File: src/rtl/if_stage.sv
// ---------------------------------------------------------------------------
// if_stage : instruction-fetch stage of the MIPS CPU.
//
// Owns the PC and runs the instruction-memory request/response exchange. It
// captures the fetched word in the instruction register (IR) and presents it,
// already sliced into fields, to the decoder/control unit.
//
// Optional feature macro: IF_JUMP_EN. When it is defined, the stage resolves
// j (op == 6'b000010) itself. Decode still sees the word and treats it as a
// no-op.
//
// Ports
//   clk, rst_n         clock; synchronous active-low reset
//   imem_req/addr      fetch request and word-aligned address (= pc)
//   imem_valid/rdata   response strobe and instruction word
//   instr_valid/ready  IR handshake towards decode/execute
//   branch, zero       beq indication and ALU equality, used only on accept
//   op/func/rs/rt/rd/imm  field slices of IR
//   pc, pc_plus4       address of the instruction in IR, and that address + 4
//   fetch_err          one-cycle pulse when a fetch times out
//   fsm_state          debug view of the FSM state (0 = FETCH, 1 = ISSUE)
//
// Handshakes:
//   instr_valid/instr_ready : a transfer happens on a rising edge where both
//     are 1. While instr_valid is 1, IR, pc and all field outputs are stable.
//   imem_req/imem_valid : imem_valid is honoured only while imem_req is 1.
//     A response that arrives while imem_req is 0 is ignored.
// ---------------------------------------------------------------------------
module if_stage #(
  parameter logic [31:0] RESET_PC      = 32'h0000_0000,
  parameter int          FETCH_TIMEOUT = 8
) (
  input  logic        clk,
  input  logic        rst_n,
  output logic        imem_req,
  output logic [31:0] imem_addr,
  input  logic        imem_valid,
  input  logic [31:0] imem_rdata,
  output logic        instr_valid,
  input  logic        instr_ready,
  input  logic        branch,
  input  logic        zero,
  output logic [5:0]  op,
  output logic [5:0]  func,
  output logic [4:0]  rs,
  output logic [4:0]  rt,
  output logic [4:0]  rd,
  output logic [15:0] imm,
  output logic [31:0] pc,
  output logic [31:0] pc_plus4,
  output logic        fetch_err,
  output logic        fsm_state
);

  typedef enum logic {
    S_FETCH = 1'b0,
    S_ISSUE = 1'b1
  } state_t;

  localparam int              CW       = $clog2(FETCH_TIMEOUT);
  localparam logic [CW-1:0]   WAIT_MAX = CW'(FETCH_TIMEOUT - 1);
  // Force word alignment even if the parameter is given a misaligned value.
  localparam logic [31:0]     PC_INIT  = {RESET_PC[31:2], 2'b00};

  state_t        state_q, state_d;
  logic [31:0]   pc_q, pc_d;
  logic [31:0]   ir_q, ir_d;
  logic [CW-1:0] wait_q, wait_d;
  logic          err_q, err_d;
  logic [31:0]   seq_pc;
  logic [31:0]   next_pc;

  // Field slices and PC views
  assign op       = ir_q[31:26];
  assign rs       = ir_q[25:21];
  assign rt       = ir_q[20:16];
  assign rd       = ir_q[15:11];
  assign imm      = ir_q[15:0];
  assign func     = ir_q[5:0];
  assign pc       = pc_q;
  assign seq_pc   = pc_q + 32'd4;
  assign pc_plus4 = seq_pc;

  // The cycle in which fetch_err is high is the re-request gap, so no
  // request is presented in that cycle.
  assign imem_req    = (state_q == S_FETCH) && !err_q;
  assign imem_addr   = pc_q;
  assign instr_valid = (state_q == S_ISSUE);
  assign fetch_err   = err_q;
  assign fsm_state   = state_q;

  // PC of the next instruction, used only in the accepting cycle.
  always_comb begin
    next_pc = seq_pc;
`ifdef IF_JUMP_EN
    if (ir_q[31:26] == 6'b000010) begin
      next_pc = {seq_pc[31:28], ir_q[25:0], 2'b00};
    end else if (branch && zero) begin
      next_pc = seq_pc + {{14{ir_q[15]}}, ir_q[15:0], 2'b00};
    end
`else
    if (branch && zero) begin
      next_pc = seq_pc + {{14{ir_q[15]}}, ir_q[15:0], 2'b00};
    end
`endif
  end

  // Next-state logic
  always_comb begin
    state_d = state_q;
    pc_d    = pc_q;
    ir_d    = ir_q;
    wait_d  = wait_q;
    err_d   = 1'b0;
    case (state_q)
      S_FETCH: begin
        if (err_q) begin
          // Re-request gap: nothing is outstanding, so any response is dropped.
          wait_d = '0;
        end else if (imem_valid) begin
          ir_d    = imem_rdata;
          wait_d  = '0;
          state_d = S_ISSUE;
        end else if (wait_q == WAIT_MAX) begin
          err_d  = 1'b1;
          wait_d = '0;
        end else begin
          wait_d = wait_q + CW'(1);
        end
      end
      S_ISSUE: begin
        if (instr_ready) begin
          pc_d    = next_pc;
          state_d = S_FETCH;
        end
      end
      default: state_d = S_FETCH;
    endcase
  end

  // State registers
  always_ff @(posedge clk) begin
    if (!rst_n) begin
      state_q <= S_FETCH;
      pc_q    <= PC_INIT;
      ir_q    <= '0;
      wait_q  <= '0;
      err_q   <= 1'b0;
    end else begin
      state_q <= state_d;
      pc_q    <= pc_d;
      ir_q    <= ir_d;
      wait_q  <= wait_d;
      err_q   <= err_d;
    end
  end

endmodule

File: config.mk
export PLATFORM = asap7
export DESIGN_NAME = if_stage
export DESIGN_NICKNAME = d
export VERILOG_FILES = /design/src/rtl/if_stage.sv
export SDC_FILE = /design/constraint.sdc
export NUM_CORES = 1
export LEC_CHECK = 0
export BUFFER_PORTS_ARGS = -buffer_cell BUFx4_ASAP7_75t_R
export CAP_MARGIN = 40
export CORE_MARGIN = 1.2
export CORE_UTILIZATION = 45
export CORNER = BC
export DETAILED_ROUTE_END_ITERATION = 8
export MAX_ROUTING_LAYER = M5
export PLACE_DENSITY = 0.79
export RECOVER_POWER = 25
export SLEW_MARGIN = 20
export SYNTH_ARGS = -nofsm -noshare
export SYNTH_HDL_FRONTEND = slang
export SYNTH_SLANG_ARGS = --single-unit
File: constraint.sdc
# times in ps, capacitances in fF
create_clock -name clk -period 800 [get_ports clk]
set_input_delay 40 -clock clk [delete_from_list [all_inputs] [get_ports clk]]
set_output_delay 40 -clock clk [all_outputs]
set_load 5 [all_outputs]
File: asap7_excerpts/config.mk
# From asap7/config.mk (excerpt)
# A value set with ?= is a default, which the design's own settings replace.
export DONT_USE_CELLS          = *x1p*_ASAP7* *xp*_ASAP7*
export DONT_USE_CELLS          += SDF* ICG*
export IO_PLACER_H             ?= M4
export IO_PLACER_V             ?= M5
export PLACE_DENSITY ?= 0.60
export MIN_ROUTING_LAYER       ?= M2
export MIN_CLK_ROUTING_LAYER   ?= M4
export MAX_ROUTING_LAYER       ?= M7
File: asap7_excerpts/tech.lef
# From asap7/lef/asap7_tech_1x_201209.lef (excerpt)
LAYER M2
  TYPE ROUTING ;
  DIRECTION HORIZONTAL ;
  WIDTH 0.018 ;
  PITCH 0.045 0.036 ;
END M2
LAYER M3
  TYPE ROUTING ;
  DIRECTION VERTICAL ;
  PITCH 0.036 ;
  WIDTH 0.018 ;
END M3
LAYER M4
  TYPE ROUTING ;
  DIRECTION HORIZONTAL ;
  PITCH 0.048 ;
  WIDTH 0.024 ;
END M4
LAYER M5
  TYPE ROUTING ;
  DIRECTION VERTICAL ;
  PITCH 0.048 ;
  WIDTH 0.024 ;
END M5
LAYER M6
  TYPE ROUTING ;
  DIRECTION HORIZONTAL ;
  PITCH 0.064 ;
  WIDTH 0.032 ;
END M6
LAYER M7
  TYPE ROUTING ;
  DIRECTION VERTICAL ;
  PITCH 0.064 ;
  WIDTH 0.032 ;
  TYPE ROUTING ;
  DIRECTION VERTICAL ;
END M7
# From asap7/lef/asap7sc7p5t_28_R_1x_220121a.lef (excerpt)
SITE asap7sc7p5t
  CLASS CORE ;
  SIZE 0.054 BY 0.270 ;
END asap7sc7p5t
File: asap7_excerpts/setRC.tcl
# From asap7/setRC.tcl (excerpt)
# Resistance in kohm and capacitance in fF, per um of wire. Final timing uses extracted values instead.
set_layer_rc -layer M2 -resistance 4.62311E-02 -capacitance 1.84542E-01
set_layer_rc -layer M3 -resistance 3.63251E-02 -capacitance 1.53955E-01
set_layer_rc -layer M4 -resistance 2.03083E-02 -capacitance 1.89434E-01
set_layer_rc -layer M5 -resistance 1.93005E-02 -capacitance 1.71593E-01
set_layer_rc -layer M6 -resistance 1.18619E-02 -capacitance 1.76146E-01
set_layer_rc -layer M7 -resistance 1.25311E-02 -capacitance 1.47030E-01
set_wire_rc -signal -resistance 3.23151E-02 -capacitance 1.73323E-01
set_wire_rc -clock -resistance 5.13971E-02 -capacitance 1.44549E-01
File: asap7_excerpts/cells.lib
/* Parts of the Liberty data used for synthesis and timing (excerpt, values as in the source).
   Cells: for some kinds of gate, the type with the most instances after synthesis of the first run.
   It also covers part of the worst setup path after synthesis of the first run. Delay tables are
   given for some arcs of that path, cut to the rows and columns near its slews and loads. Of an
   arc's conditions, only those that set its delay on the path are kept. All files have the units
   and conditions of the first. Other cells, attributes and tables are omitted. */
/* asap7/lib/NLDM/asap7sc7p5t_AO_RVT_FF_nldm_211120.lib.gz */
library (asap7sc7p5t_AO_RVT_FF_nldm_211120) {
  delay_model : table_lookup;
  capacitive_load_unit (1,ff);
  leakage_power_unit : "1pW";
  time_unit : "1ps";
  voltage_unit : "1V";
  input_threshold_pct_fall : 50;
  input_threshold_pct_rise : 50;
  nom_temperature : 0;
  nom_voltage : 0.77;
  output_threshold_pct_fall : 50;
  output_threshold_pct_rise : 50;
  slew_lower_threshold_pct_fall : 10;
  slew_lower_threshold_pct_rise : 10;
  slew_upper_threshold_pct_fall : 90;
  slew_upper_threshold_pct_rise : 90;
  operating_conditions (PVT_0P77V_0C) {
    process : 1;
    temperature : 0;
    voltage : 0.77;
  }
  lu_table_template (delay_template_7x7_x1) {
    variable_1 : input_net_transition;
    variable_2 : total_output_net_capacitance;
  }
  cell (AO21x1_ASAP7_75t_R) {
    area : 0.08748;
    leakage_power () {
      value : 82.0151;
    }
    pin (Y) {
      direction : output;
      function : "(A1 * A2) + (B)";
      max_capacitance : 46.08;
      timing () {
        related_pin : "A1";
        timing_sense : positive_unate;
        timing_type : combinational;
        cell_fall (delay_template_7x7_x1) {
          index_1 ("5, 10, 20");
          index_2 ("1.44, 2.88");
          values ( \
            "16.4411, 20.2241", \
            "17.9323, 21.7202", \
            "20.8265, 24.6215" \
          );
        }
      }
    }
    pin (A1) {
      direction : input;
      capacitance : 0.620008;
    }
    pin (A2) {
      direction : input;
      capacitance : 0.634173;
    }
    pin (B) {
      direction : input;
      capacitance : 0.634463;
    }
  }
}
/* asap7/lib/NLDM/asap7sc7p5t_INVBUF_RVT_FF_nldm_220122.lib.gz */
library (asap7sc7p5t_INVBUF_RVT_FF_nldm_211120) {
  cell (BUFx2_ASAP7_75t_R) {
    area : 0.0729;
    leakage_power () {
      value : 86.9786;
    }
    pin (Y) {
      direction : output;
      function : "A";
      max_capacitance : 92.16;
    }
    pin (A) {
      direction : input;
      capacitance : 0.577042;
    }
  }
  cell (INVx1_ASAP7_75t_R) {
    area : 0.04374;
    leakage_power () {
      value : 32.6162;
    }
    pin (Y) {
      direction : output;
      function : "!A";
      max_capacitance : 46.08;
    }
    pin (A) {
      direction : input;
      capacitance : 0.683716;
    }
  }
}
/* asap7/lib/NLDM/asap7sc7p5t_OA_RVT_FF_nldm_211120.lib.gz */
library (asap7sc7p5t_OA_RVT_FF_nldm_211120) {
  lu_table_template (delay_template_7x7_x1) {
    variable_1 : input_net_transition;
    variable_2 : total_output_net_capacitance;
  }
  cell (OA211x2_ASAP7_75t_R) {
    area : 0.11664;
    leakage_power () {
      value : 109.87;
    }
    pin (Y) {
      direction : output;
      function : "(A1 * B * C) + (A2 * B * C)";
      max_capacitance : 92.16;
    }
    pin (A1) {
      direction : input;
      capacitance : 0.541166;
    }
    pin (A2) {
      direction : input;
      capacitance : 0.570419;
    }
    pin (B) {
      direction : input;
      capacitance : 0.437017;
    }
    pin (C) {
      direction : input;
      capacitance : 0.447261;
    }
  }
  cell (OA21x2_ASAP7_75t_R) {
    area : 0.10206;
    pin (Y) {
      direction : output;
      function : "(A1 * B) + (A2 * B)";
      max_capacitance : 92.16;
      timing () {
        related_pin : "A2";
        timing_sense : positive_unate;
        timing_type : combinational;
        cell_rise (delay_template_7x7_x1) {
          index_1 ("10, 20");
          index_2 ("1.44, 2.88");
          values ( \
            "16.5926, 19.1316", \
            "19.3188, 21.8512" \
          );
        }
      }
    }
    pin (A1) {
      direction : input;
      capacitance : 0.618357;
    }
    pin (A2) {
      direction : input;
      capacitance : 0.64849;
    }
    pin (B) {
      direction : input;
      capacitance : 0.636321;
    }
  }
}
/* asap7/lib/NLDM/asap7sc7p5t_SIMPLE_RVT_FF_nldm_211120.lib.gz */
library (asap7sc7p5t_SIMPLE_RVT_FF_nldm_250407) {
  lu_table_template (delay_template_7x7) {
    variable_1 : input_net_transition;
    variable_2 : total_output_net_capacitance;
  }
  cell (AND2x2_ASAP7_75t_R) {
    area : 0.08748;
    pin (Y) {
      direction : output;
      function : "(A * B)";
      max_capacitance : 92.16;
      timing () {
        related_pin : "B";
        timing_sense : positive_unate;
        timing_type : combinational;
        cell_rise (delay_template_7x7) {
          index_1 ("5, 10");
          index_2 ("1.44, 2.88, 5.76");
          values ( \
            "14.5526, 17.064, 21.3821", \
            "16.0074, 18.5079, 22.8394" \
          );
        }
      }
    }
    pin (A) {
      direction : input;
      capacitance : 0.565527;
    }
    pin (B) {
      direction : input;
      capacitance : 0.577011;
    }
  }
  cell (XNOR2x1_ASAP7_75t_R) {
    area : 0.17496;
    pin (Y) {
      direction : output;
      function : "(A * B) + (!A * !B)";
      max_capacitance : 46.08;
      timing () {
        related_pin : "B";
        timing_sense : positive_unate;
        timing_type : combinational;
        when : "A";
        cell_rise (delay_template_7x7) {
          index_1 ("5, 10");
          index_2 ("0.72, 1.44");
          values ( \
            "14.3222, 15.7682", \
            "15.2475, 16.6891" \
          );
        }
      }
    }
    pin (A) {
      direction : input;
      capacitance : 1.68122;
    }
    pin (B) {
      direction : input;
      capacitance : 1.69924;
    }
  }
}
/* asap7/lib/NLDM/asap7sc7p5t_SEQ_RVT_FF_nldm_220123.lib */
library (asap7sc7p5t_SEQ_RVT_FF_nldm_220123) {
  lu_table_template (delay_template_7x7) {
    variable_1 : input_net_transition;
    variable_2 : total_output_net_capacitance;
  }
  cell (DFFHQNx1_ASAP7_75t_R) {
    area : 0.2916;
    leakage_power () {
      value : 150.698;
    }
    pin (QN) {
      direction : output;
      function : "IQN";
      max_capacitance : 46.08;
      timing () {
        related_pin : "CLK";
        timing_sense : non_unate;
        timing_type : rising_edge;
        cell_fall (delay_template_7x7) {
          index_1 ("5, 10, 20");
          index_2 ("5.76, 11.52");
          values ( \
            "50.4255, 65.2031", \
            "51.954, 66.7169", \
            "54.6668, 69.46" \
          );
        }
      }
    }
    pin (CLK) {
      direction : input;
      capacitance : 0.52201;
    }
    pin (D) {
      direction : input;
      capacitance : 0.62135;
    }
    ff (IQN,IQNN) {
      clocked_on : "CLK";
      next_state : "!D";
    }
  }
}
Cells and area after synthesis of the first run, for the excerpt's cell types.
Instances and area: INVx1 (count 93, total area 4.068 um^2); BUFx2 (count 92, total area 6.707 um^2); AO21x1 (count 76, total area 6.648 um^2); DFFHQNx1 (count 67, total area 19.537 um^2); OA211x2 (count 57, total area 6.648 um^2); AND2x2 (count 48, total area 4.199 um^2); OA21x2 (count 46, total area 4.695 um^2); XNOR2x1 (count 7, total area 1.225 um^2); types not in the excerpt (43) (count 376, total area 45.985 um^2); all cells (count 862, total area 99.713 um^2).

Worst setup path after synthesis of the first run, arc by arc. No wires, ideal clock.

Kind: flip-flop to flip-flop. Clock arrival at the launching flip-flop: 0.0 ps.

Arc by arc: DFFHQNx1 (timing arc CLK -> QN, edges rise -> fall, input transition 0.0 ps, fanout 2, load capacitance 6.33 fF, cell delay 50.4 ps, output arrival 50.4 ps); BUFx6f (timing arc A -> Y, edges fall -> fall, input transition 40.8 ps, fanout 9, load capacitance 7.50 fF, cell delay 23.6 ps, output arrival 73.9 ps); NOR2x1 (timing arc A -> Y, edges fall -> rise, input transition 11.0 ps, fanout 1, load capacitance 1.01 fF, cell delay 9.1 ps, output arrival 83.0 ps); XNOR2x2 (timing arc B -> Y, edges rise -> fall, input transition 15.9 ps, fanout 3, load capacitance 2.30 fF, cell delay 28.4 ps, output arrival 111.5 ps); INVx1 (timing arc A -> Y, edges fall -> rise, input transition 11.4 ps, fanout 2, load capacitance 7.24 fF, cell delay 24.5 ps, output arrival 136.0 ps); FAx1 (timing arc B -> CON, edges rise -> fall, input transition 44.6 ps, fanout 3, load capacitance 2.14 fF, cell delay 28.8 ps, output arrival 164.8 ps); OR2x2 (timing arc B -> Y, edges fall -> fall, input transition 36.4 ps, fanout 1, load capacitance 1.08 fF, cell delay 23.9 ps, output arrival 188.7 ps); MAJx2 (timing arc C -> Y, edges fall -> fall, input transition 8.0 ps, fanout 2, load capacitance 1.52 fF, cell delay 20.4 ps, output arrival 209.1 ps); AO211x2 (timing arc A2 -> Y, edges fall -> fall, input transition 9.4 ps, fanout 3, load capacitance 1.84 fF, cell delay 18.8 ps, output arrival 227.9 ps); AO21x1 (timing arc A2 -> Y, edges fall -> fall, input transition 8.8 ps, fanout 2, load capacitance 1.17 fF, cell delay 15.9 ps, output arrival 243.8 ps); AO21x1 (timing arc A1 -> Y, edges fall -> fall, input transition 9.4 ps, fanout 2, load capacitance 1.79 fF, cell delay 18.7 ps, output arrival 262.5 ps); OA22x2 (timing arc B1 -> Y, edges fall -> fall, input transition 12.2 ps, fanout 5, load capacitance 4.71 fF, cell delay 25.7 ps, output arrival 288.2 ps); XNOR2x2 (timing arc B -> Y, edges fall -> rise, input transition 16.6 ps, fanout 1, load capacitance 0.58 fF, cell delay 22.1 ps, output arrival 310.3 ps); AND2x2 (timing arc B -> Y, edges rise -> rise, input transition 7.1 ps, fanout 1, load capacitance 1.68 fF, cell delay 15.6 ps, output arrival 325.9 ps); XNOR2x1 (timing arc B -> Y, edges rise -> rise, input transition 9.4 ps, fanout 1, load capacitance 0.65 fF, cell delay 15.0 ps, output arrival 340.9 ps); OA21x2 (timing arc A2 -> Y, edges rise -> rise, input transition 15.4 ps, fanout 1, load capacitance 0.62 fF, cell delay 16.6 ps, output arrival 357.5 ps).

Arrival time: 357.5 ps. Data required time: 784.9 ps. Slack: 427.4 ps.

==> impl_metrics.toml, run 1 <==
[clock_network]
cts_sinks = 67
cts_setup_buffers = 0
cts_resized = 0
tritoncts = "built"
clockRootBuffer = "BUFx4"
cts_inserted_buffers = 9
clk_path_buf_depth = 2
clk_latency_ps = 48
htreeDepth = 3
cts.clk_slew.worst_paths_ps = 20
holdBufCountCts = 0

[placement]
hpwl_um = 1933
numPortBuffers = 174
place.gp.congestion = 0.6892
post-place-ws_ps = 342.8
dp_cells = 1046

[worst_setup_path]
r2r_cells = 12
worst-setup-path-type = "flop to output port"
start_kind = "flop"
crit_path_max_fanout = 21
cp_data_arrival_time_ps = 384
r2r_slack_ps = 377
required_ps = 760
critPathCaptureType = "output port"
r2r_start = "imem_addr[2]"
worstReg2RegEnd = "imem_addr[25]"

[min_path]
holdCritStartpoint = "imem_rdata[29]"
whs_endpoint = "ir_q[29]"
hold_class = "primary input to flop"
whs_path_depth = 2

[timing]
setup_viol = 0
slew_violations = 0
relSlewSlack = 0.4380
tightestPinTransition_ps = 179.8
fmax_mhz = 2357
finalCritPeriodShare = 0.5304
hold_viol = 0
fin_crit_ps = 424.3
setup_ws_ps = 375.7
final.setup.tns_ps = 0
rsz0062_at_grt = "no"
fin_worst_skew_ps = 3.255

[layout]
fin_cells = 1063
area_growth_pct = 15.22
fillers = 1158
n_antenna_cell = 0
layout-drive-gt1-share = 0.4838
final_nets = 990

[yosys]
netlist_instances = 862
synth.distinct_cells = 51
ys.flop_type = "DFFHQNx1"
synth.yosys.warnings = 1
async_reset_ff_frac = 0
avgSynthCellArea_um2 = 0.1157
synth_seq_cells = 67
syn-cell-area_um2 = 99.71
seq_area_frac_synth = 0.1959

[floorplan]
io_pins = 181
rows = 54
die_width_um = 17.29
start_util = 0.4622
die_height_um = 17.29
fp.coreArea_um2 = 215.7
die_area_um2 = 298.8

[power_and_ir_drop]
ir_drop_mv = 1.039
p_leak_nw = 79.08
power_density_nw_per_um2 = 3576

[global_routing]
grt_usage = 0.1303
grt_pass1_vias = 7376
overflow = 0
grt_first_pass_wirelength_um = 3911
grt_start_max_net_pins = 63

[routing]
wl_per_cell_um = 2.390
drc_errors = 0
drtIter0Drc = 230
vias = 8370
drt_wl_total_um = 2541
drt_pre_antenna_iters = 4
routed_via_density = 7.874
ant_nets = 0

[run]
cap_viol_max_count = 0

[outcome]
status = "finished, final reports clean"
[logic make-up after synthesis]
| logic type | count (synthesis) | share of synthesized area |
|---|---|---|
| and+or+nand+nor | 257 | 0.2480 |
| xor gates and xnor gates | 53 | 0.08642 |
| adders and majority gates | 8 | 0.01199 |
| DFF | 67 | 0.1959 |
| AOI/OAI and AO/OA | 271 | 0.3286 |
| buffers and inverters | 205 | 0.1287 |
| other | 1 | 0.0004387 |
[final cells by class]
| class | instances | area [um^2] | share of cell area |
|---|---|---|---|
| multi-input combinational | 589 | 67.30 | 0.5858 |
| tie | 6 | 0.2624 | 0.002284 |
| clock buffer | 13 | 1.414 | 0.01231 |
| sequential | 67 | 19.54 | 0.1701 |
| inverter | 98 | 4.374 | 0.03807 |
| tap | 108 | 3.149 | 0.02741 |
| clock inverter | 3 | 0.2479 | 0.002157 |
| timing repair buffer | 179 | 18.60 | 0.1619 |
[flip-flops by register name (all words and copies together) (netlist names)]
signal and cells:
fsm_state 1, wait_q 3, fetch_err 1, imem_addr 30, ir_q 32
[metal layers]
layer / vias to the layer above / track usage / wire length [um]
M7: - / - / 0
M6: 0 / - / 0
M5: 0 / 0.02420 / 80
M4: 108 / 0.03037 / 299
M3: 643 / 0.1894 / 1171
M2: 4472 / 0.2444 / 989
M1: 3147 / - / -
[layout by cell type (no fill, tap or decap), types with 7 or more instances in the layout]
| cell | instances |
|---|---|
| BUFx4 | 182 |
| INVx1 | 93 |
| AO21x1 | 76 |
| DFFHQNx1 | 67 |
| OA211x2 | 57 |
| AND2x2 | 48 |
| OA21x2 | 46 |
| XNOR2x2 | 41 |
| NAND2x1 | 35 |
| OR3x1 | 33 |
| AND3x1 | 30 |
| OR4x1 | 27 |
| OR2x2 | 23 |
| NOR2x1 | 20 |
| OAI21x1 | 17 |
| AND4x1 | 12 |
| AOI211x1 | 12 |
| NOR3x1 | 11 |
| AO221x1 | 11 |
| AO31x2 | 10 |
| OA31x2 | 10 |
| AOI21x1 | 8 |
| XNOR2x1 | 7 |
[stage by stage]
step	util	hold WS (ps)	instance area [um^2]	power [mW]
floorplan	-	42.75	99.93	0.2823
global placement	0.5210	45.60	112.4	0.3188
detailed placement	0.5243	46.46	113.1	0.3201
CTS	0.5320	13.56	114.8	0.4117
global route	0.5326	11.72	114.9	0.4215
finish	0.5326	13.73	114.9	0.4108
[worst max-delay path by stage]
stage	end	slack, ps	cells after the start	from
6_report	pc_plus4[29]	376	6	imem_addr[2]
5_1_grt	pc_plus4[31]	366	7	imem_addr[2]
4_1_cts	imem_addr[24]	343	11	imem_addr[2]
3_5_place_dp	imem_addr[20]	343	11	imem_addr[2]
3_3_place_gp	imem_addr[22]	343	9	ir_q[15]
2_1_floorplan	imem_addr[17]	427	15	imem_addr[2]
[where the power goes]
part           internal (mW)  leakage, nW  switching [mW]
registers              0.137         10.9          0.0111
clock network         0.0437         1.27          0.0514
logic                 0.0820         66.9          0.0861
[worst max-delay path, cell delays in order (launching register included)]
cell      delay, ps
DFFHQNx1         62
OR5x1            78
NOR2x2           53
AND3x1           37
AND5x1           37
XNOR2x2          35
BUFx4            26
[synth_stat cells (all sizes together), types with 3 or more instances]
cell type	count	share of area
AOI21	8	0.0094
OR4	28	0.029
MAJ	6	0.0079
BUF	107	0.085
AO221	11	0.016
AO31	10	0.023
AND2	48	0.042
NOR2	21	0.019
DFFHQN	67	0.20
OA21	46	0.047
INV	98	0.044
OR3	36	0.032
OAI21	17	0.020
AOI211	12	0.021
OA31	10	0.022
OA211	57	0.067
OA33	3	0.0044
AO21	76	0.067
NOR3	11	0.018
OR5	4	0.0047
AOI22	5	0.0073
XNOR2	48	0.078
NAND2	35	0.031
AND3	31	0.028
AND4	12	0.012
AO32	7	0.0083
XOR2	5	0.0082
OR2	24	0.022
NAND3	5	0.0080
Note: power is estimated with default switching activity, not from simulation.
==> run 2, diff against run 1 <==
PLACE_DENSITY = 0.81   (was 0.79)
clock period = 380 ps   (was 800 ps; I/O delays follow)
==> run 2 against run 1 <==
Combinational power rose by 120%. Final cell count rose by 5.0%. Die area did not move. Largest cell class unchanged.
==> impl_metrics.toml, run 2 (same netlist as run 1, synthesis figures left out) <==
[outcome]
status = "finished, final reports clean"

[global_routing]
grt_usage = 0.1356
grt_first_pass_wirelength_um = 4037
overflow = 0
grt_start_max_net_pins = 63
grt_pass1_vias = 7918

[floorplan]
die_area_um2 = 298.8
fp.coreArea_um2 = 215.7
die_height_um = 17.29
die_width_um = 17.29
io_pins = 181
rows = 54
start_util = 0.4622

[power_and_ir_drop]
p_leak_nw = 82.91
ir_drop_mv = 2.877
power_density_nw_per_um2 = 7672

[timing]
relSlewSlack = 0.5798
slew_violations = 0
hold_viol = 0
fmax_mhz = 2681
hold_ws_ps = 2.041
final.setup.tns_ps = 0
fin_worst_skew_ps = 3.879
rsz0062_at_grt = "no"
setup_viol = 0
setup_ws_ps = 7.055
finalCritPeriodShare = 0.9814
tightestPinTransition_ps = 134.5
fin_crit_ps = 372.9

[routing]
drt_pre_antenna_iters = 4
ant_nets = 0
wl_per_cell_um = 2.400
vias = 8680
routed_via_density = 7.778
drc_errors = 0
drtIter0Drc = 192
drt_wl_total_um = 2678

[clock_network]
tritoncts = "built"
cts_resized = 0
htreeDepth = 3
cts.clk_slew.worst_paths_ps = 19
clockRootBuffer = "BUFx4"
cts_sinks = 67
clk_latency_ps = 50
cts_inserted_buffers = 9
clk_path_buf_depth = 2
cts_setup_buffers = 0

[run]
cap_viol_max_count = 0

[layout]
layout-drive-gt1-share = 0.5099
largest_reg_flops = 32
area_growth_pct = 19.64
fillers = 1141
final_nets = 1043
n_antenna_cell = 0
final_common_cell = "BUFx4"
final_cell_mix = "183 x BUFx4, 93 x INVx1, 76 x AO21x1"
largest_register = "ir_q"

[worst_setup_path]
cp-startpoint = "imem_addr[2]"
start_kind = "flop"
critical_path.most_common_cell = "AO21x1"
r2r_slack_ps = 7
crit_path_max_fanout = 27
r2r_start = "imem_addr[2]"
worstPathCellList = "OR5x1, BUFx6f, OR2x6, OR3x2, AO222x2, AO21x1, AO32x1, AO21x1, AO21x1, XNOR2x1, OA211x2, AOI211x1"
slowest_delay_ps = 44
cp_data_arrival_time_ps = 409
cp-endpoint = "imem_addr[24]"
required_ps = 416
worst-setup-path-type = "flop to flop"
cp_slowest_cell = "DFFHQNx1"
critPathCaptureType = "flop"
r2r_cells = 12
worstReg2RegEnd = "imem_addr[24]"

[placement]
hpwl_um = 1986
post-place-ws_ps = 14.64
place.gp.congestion = 0.6444
numPortBuffers = 174

[min_path]
hold_class = "primary input to flop"
## run 2: cell count changes in the layout (fill, tap and decap cells not counted)
| cell | before | now |
|---|---|---|
| BUFx2 | 3 | 34 |
| BUFx3 | 0 | 22 |
| BUFx6f | 3 | 1 |
| BUFx10 | 1 | 0 |
| BUFx12 | 2 | 1 |
| BUFx24 | 0 | 1 |
| BUFx4 | 182 | 183 |
| BUFx4f | 1 | 0 |
| CKINVDCx5p33 | 0 | 1 |
| INVx6 | 0 | 1 |
| NOR2x1 | 20 | 21 |
## run 2: worst min-delay path by stage
stage                        startpoint            end  slack (ps)  cells past startpoint
after detailed placement  imem_addr[24]  imem_addr[24]          46                      1
final                       instr_ready      fsm_state           2                      3
after CTS                   instr_ready      fsm_state         0.2                      3
after global routing        instr_ready      fsm_state         0.8                      3
after global placement    imem_addr[24]  imem_addr[24]          45                      1
after floorplan           imem_rdata[0]        ir_q[0]          30                      1
## run 2: critical path, delay by kind of cell (launching register included)
family                    cells  cell delay, ps
and+or+nand+nor               3             101
xor gates and xnor gates      1              16
buffers and inverters         1              21
DFF                           1              44
AOI/OAI and AO/OA             7             160
## run 2: final cells by class
cell class,count,area (um^2),area share
tie cells,6,0.2624,0.002200
inverters,98,4.374,0.03667
repair buffers,231,22.31,0.1870
well taps,108,3.149,0.02640
flip-flops and latches,67,19.54,0.1638
clock inverters,5,0.6853,0.005744
clock buffers,11,1.589,0.01332
multi-input cells,590,67.39,0.5649
## run 2: repair_timing
| item | 4_1_cts | 5_1_grt |
|---|---|---|
| hold buffers | 32 | 0 |
| endpoints found under the setup margin | 0 | 2 |
| endpoints found under the hold margin | 32 | 0 |
## run 2: where the power goes
group          switching (mW)  internal, mW
clock                   0.121         0.119
combinational           0.192         0.180
sequential             0.0161         0.287
total                   0.330         0.586
## run 2: per-layer routing
metal  global-route usage  vias up  wire, um
M1                      -     3256         -
M7                      -        -         0
M5                0.02810        0        97
M6                      -        0         0
M4                0.02764      110       310
M3                 0.2039      680      1258
M2                 0.2475     4634      1011
## run 2: through the flow
stage | power, mW | cells | cell area, um^2 | util
2_1_floorplan | 0.5943 | 867 | 99.93 | -
3_3_place_gp | 0.6745 | 1067 | 114.6 | 0.5314
3_5_place_dp | 0.6768 | 1067 | 114.6 | 0.5314
4_1_cts | 0.9143 | 1115 | 119.2 | 0.5527
5_1_grt | 0.9354 | 1116 | 119.3 | 0.5530
6_report | 0.9152 | 1116 | 119.3 | 0.5530
==> run 3, diff against run 2 <==
MAX_ROUTING_LAYER = unset   (was M5)
==> run 3 against run 2 <==
Register-to-register slack gained 2 ps. Sequential share of layout area shrank 0.21 points. Global-route usage shrank 3.4 points. Sequential power is essentially flat. Sequential cell count is the same. Die area is the same. First-iteration DRC count grew 31%. Combinational power is essentially flat. Critical path type unchanged. Critical endpoint is now imem_addr[31]. Largest cell class unchanged.
==> impl_metrics.toml, run 3 (same netlist as run 1, synthesis figures left out) <==
[routing]
drt_wl_total_um = 2631
routed_via_density = 7.756
wl_m4_um = 350
vias = 8671
drc_errors = 0
wl_per_cell_um = 2.353
ant_nets = 0
wl_m2_um = 952
wl_m3_um = 1256
drtIter0Drc = 251
drt_pre_antenna_iters = 4

[placement]
hpwl_um = 1972
numPortBuffers = 174
place_area_um2 = 114.6
place.gp.congestion = 0.5950

[layout]
layout-drive-gt1-share = 0.5119
largest_register = "ir_q"
n_antenna_cell = 0
finalInstanceArea_um2 = 120.8
largest_reg_flops = 32
area_growth_pct = 21.16
fillers = 1097
final_cell_mix = "183 x BUFx4, 93 x INVx1, 76 x AO21x1"
final_nets = 1045
final_common_cell = "BUFx4"

[clock_network]
cts_sinks = 67
cts_resized = 0
clockRootBuffer = "BUFx4"
cts_inserted_buffers = 9
cts.clk_slew.worst_paths_ps = 23
htreeDepth = 3
clk_latency_ps = 50
tritoncts = "built"
clk_path_buf_depth = 2

[power_and_ir_drop]
p_leak_nw = 84.10
p_int_mw = 0.6709
clockPowerShare = 0.329
switching_power_mw = 0.3349
power_density_nw_per_um2 = 8327
power_frac_comb = 0.370
switching_share = 0.3330
ir_drop_mv = 3.317
power_frac_seq = 0.301

[min_path]
whs_endpoint = "ir_q[26]"
holdCritStartpoint = "imem_rdata[26]"
whs_path_depth = 3
hold_class = "primary input to flop"

[timing]
slew_violations = 0
relSlewSlack = 0.5758
rsz0062_at_grt = "no"
fin_worst_skew_ps = 3.426
finalCritPeriodShare = 0.9761
setup_viol = 0
hold_viol = 0
fmax_mhz = 2696
fin_crit_ps = 370.9
tightestPinTransition_ps = 135.7
final.setup.tns_ps = 0

[floorplan]
die_height_um = 17.29
io_pins = 181
die_area_um2 = 298.8
rows = 54
start_util = 0.4622
fp.coreArea_um2 = 215.7
die_width_um = 17.29

[worst_setup_path]
r2r_start = "imem_addr[2]"
worstPathCellList = "OR5x1, BUFx6f, NOR2x2, AND3x1, AND5x1, XNOR2x2, OR4x1, OAI21x1, AOI211x1, AO21x1, AOI211x1"
cp_slowest_cell = "DFFHQNx1"
critPathCaptureType = "flop"
critical_path.most_common_cell = "AOI211x1"
worstReg2RegEnd = "imem_addr[31]"
cp_data_arrival_time_ps = 409
start_kind = "flop"
required_ps = 418
crit_path_max_fanout = 26
worst-setup-path-type = "flop to flop"
slowest_delay_ps = 45
r2r_slack_ps = 9
r2r_cells = 11

[global_routing]
grt_first_pass_wirelength_um = 3979
grt_pass1_vias = 7703
overflow = 0
grt_usage = 0.1021
grt_start_max_net_pins = 63

[outcome]
status = "finished, final reports clean"

[run]
cap_viol_max_count = 0
[run 3: cell count changes in the layout (fill, tap and decap cells not counted)]
| cell | change |
|---|---|
| BUFx12 | -1 |
| INVx6 | -1 |
| BUFx24 | +3 |
| CKINVDCx5p33 | +1 |
| INVx3 | -2 |
| INVx5 | -1 |
| BUFx2 | +3 |
| CKINVDCx6p67 | +1 |
| NOR2x1 | -1 |
[run 3: metal layers]
| metal | up-vias | track usage | part of all wire |
|---|---|---|---|
| M1 | 3260 | - | - |
| M6 | 0 | 0 | 0 |
| M5 | 0 | 0.02030 | 0.027 |
| M3 | 734 | 0.2032 | 0.48 |
| M2 | 4575 | 0.2330 | 0.36 |
| M7 | - | 0 | 0 |
| M4 | 102 | 0.03933 | 0.13 |
[run 3: final cells by class]
| type | count | area, um^2 | area share |
|---|---|---|---|
| clock inverter | 3 | 0.9914 | 0.008207 |
| multi-input combinational | 589 | 67.30 | 0.5571 |
| tap | 108 | 3.149 | 0.02607 |
| clock buffer | 13 | 2.668 | 0.02209 |
| timing repair buffer | 234 | 22.53 | 0.1865 |
| sequential | 67 | 19.54 | 0.1617 |
| tie | 6 | 0.2624 | 0.002172 |
| inverter | 98 | 4.374 | 0.03621 |
[run 3: repair_timing]
item,in CTS,in global routing
setup buffers,0,0
hold buffers,33,2
endpoints found under the setup margin,0,1
hold endpoints to repair,33,2
[run 3: power by group through the flow]
stage          Combinational (mW)  Clock (mW)  Sequential, mW
2_1_floorplan               0.285           0           0.309
3_3_place_gp                0.362           0           0.313
3_5_place_dp                0.364           0           0.313
4_1_cts                     0.372       0.332           0.303
5_1_grt                     0.384       0.341           0.304
6_report                    0.372       0.330           0.303
[run 3: critical path: cells and delay by family, from the launching register on]
family / cells / cell delay [ps]
simple gates: 5 / 178
compound gates: 4 / 69
flops: 1 / 45
xor+xnor: 1 / 35
buf+inv: 1 / 22
[run 3: worst max path at each step]
stage | slack, ps | to | from
floorplan | 7 | imem_addr[17] | imem_addr[2]
global placement | 20 | imem_addr[17] | imem_addr[3]
detailed placement | 17 | imem_addr[17] | imem_addr[3]
CTS | 18 | imem_addr[31] | imem_addr[2]
global route | 0.4 | imem_addr[31] | imem_addr[2]
finish | 9 | imem_addr[31] | imem_addr[2]
[run 3: stage by stage]
step	setup slack, ps	instances	power, mW	utilization	hold WS (ps)
after global placement	19.78	1067	0.6746	0.5314	45.06
after floorplan	7.414	867	0.5943	-	30.08
after detailed placement	17.45	1067	0.6768	0.5314	44.81
after CTS	17.67	1116	1.007	0.5595	1.572
after global routing	0.3596	1118	1.029	0.5600	0.1542
final	9.099	1118	1.006	0.5600	2.905
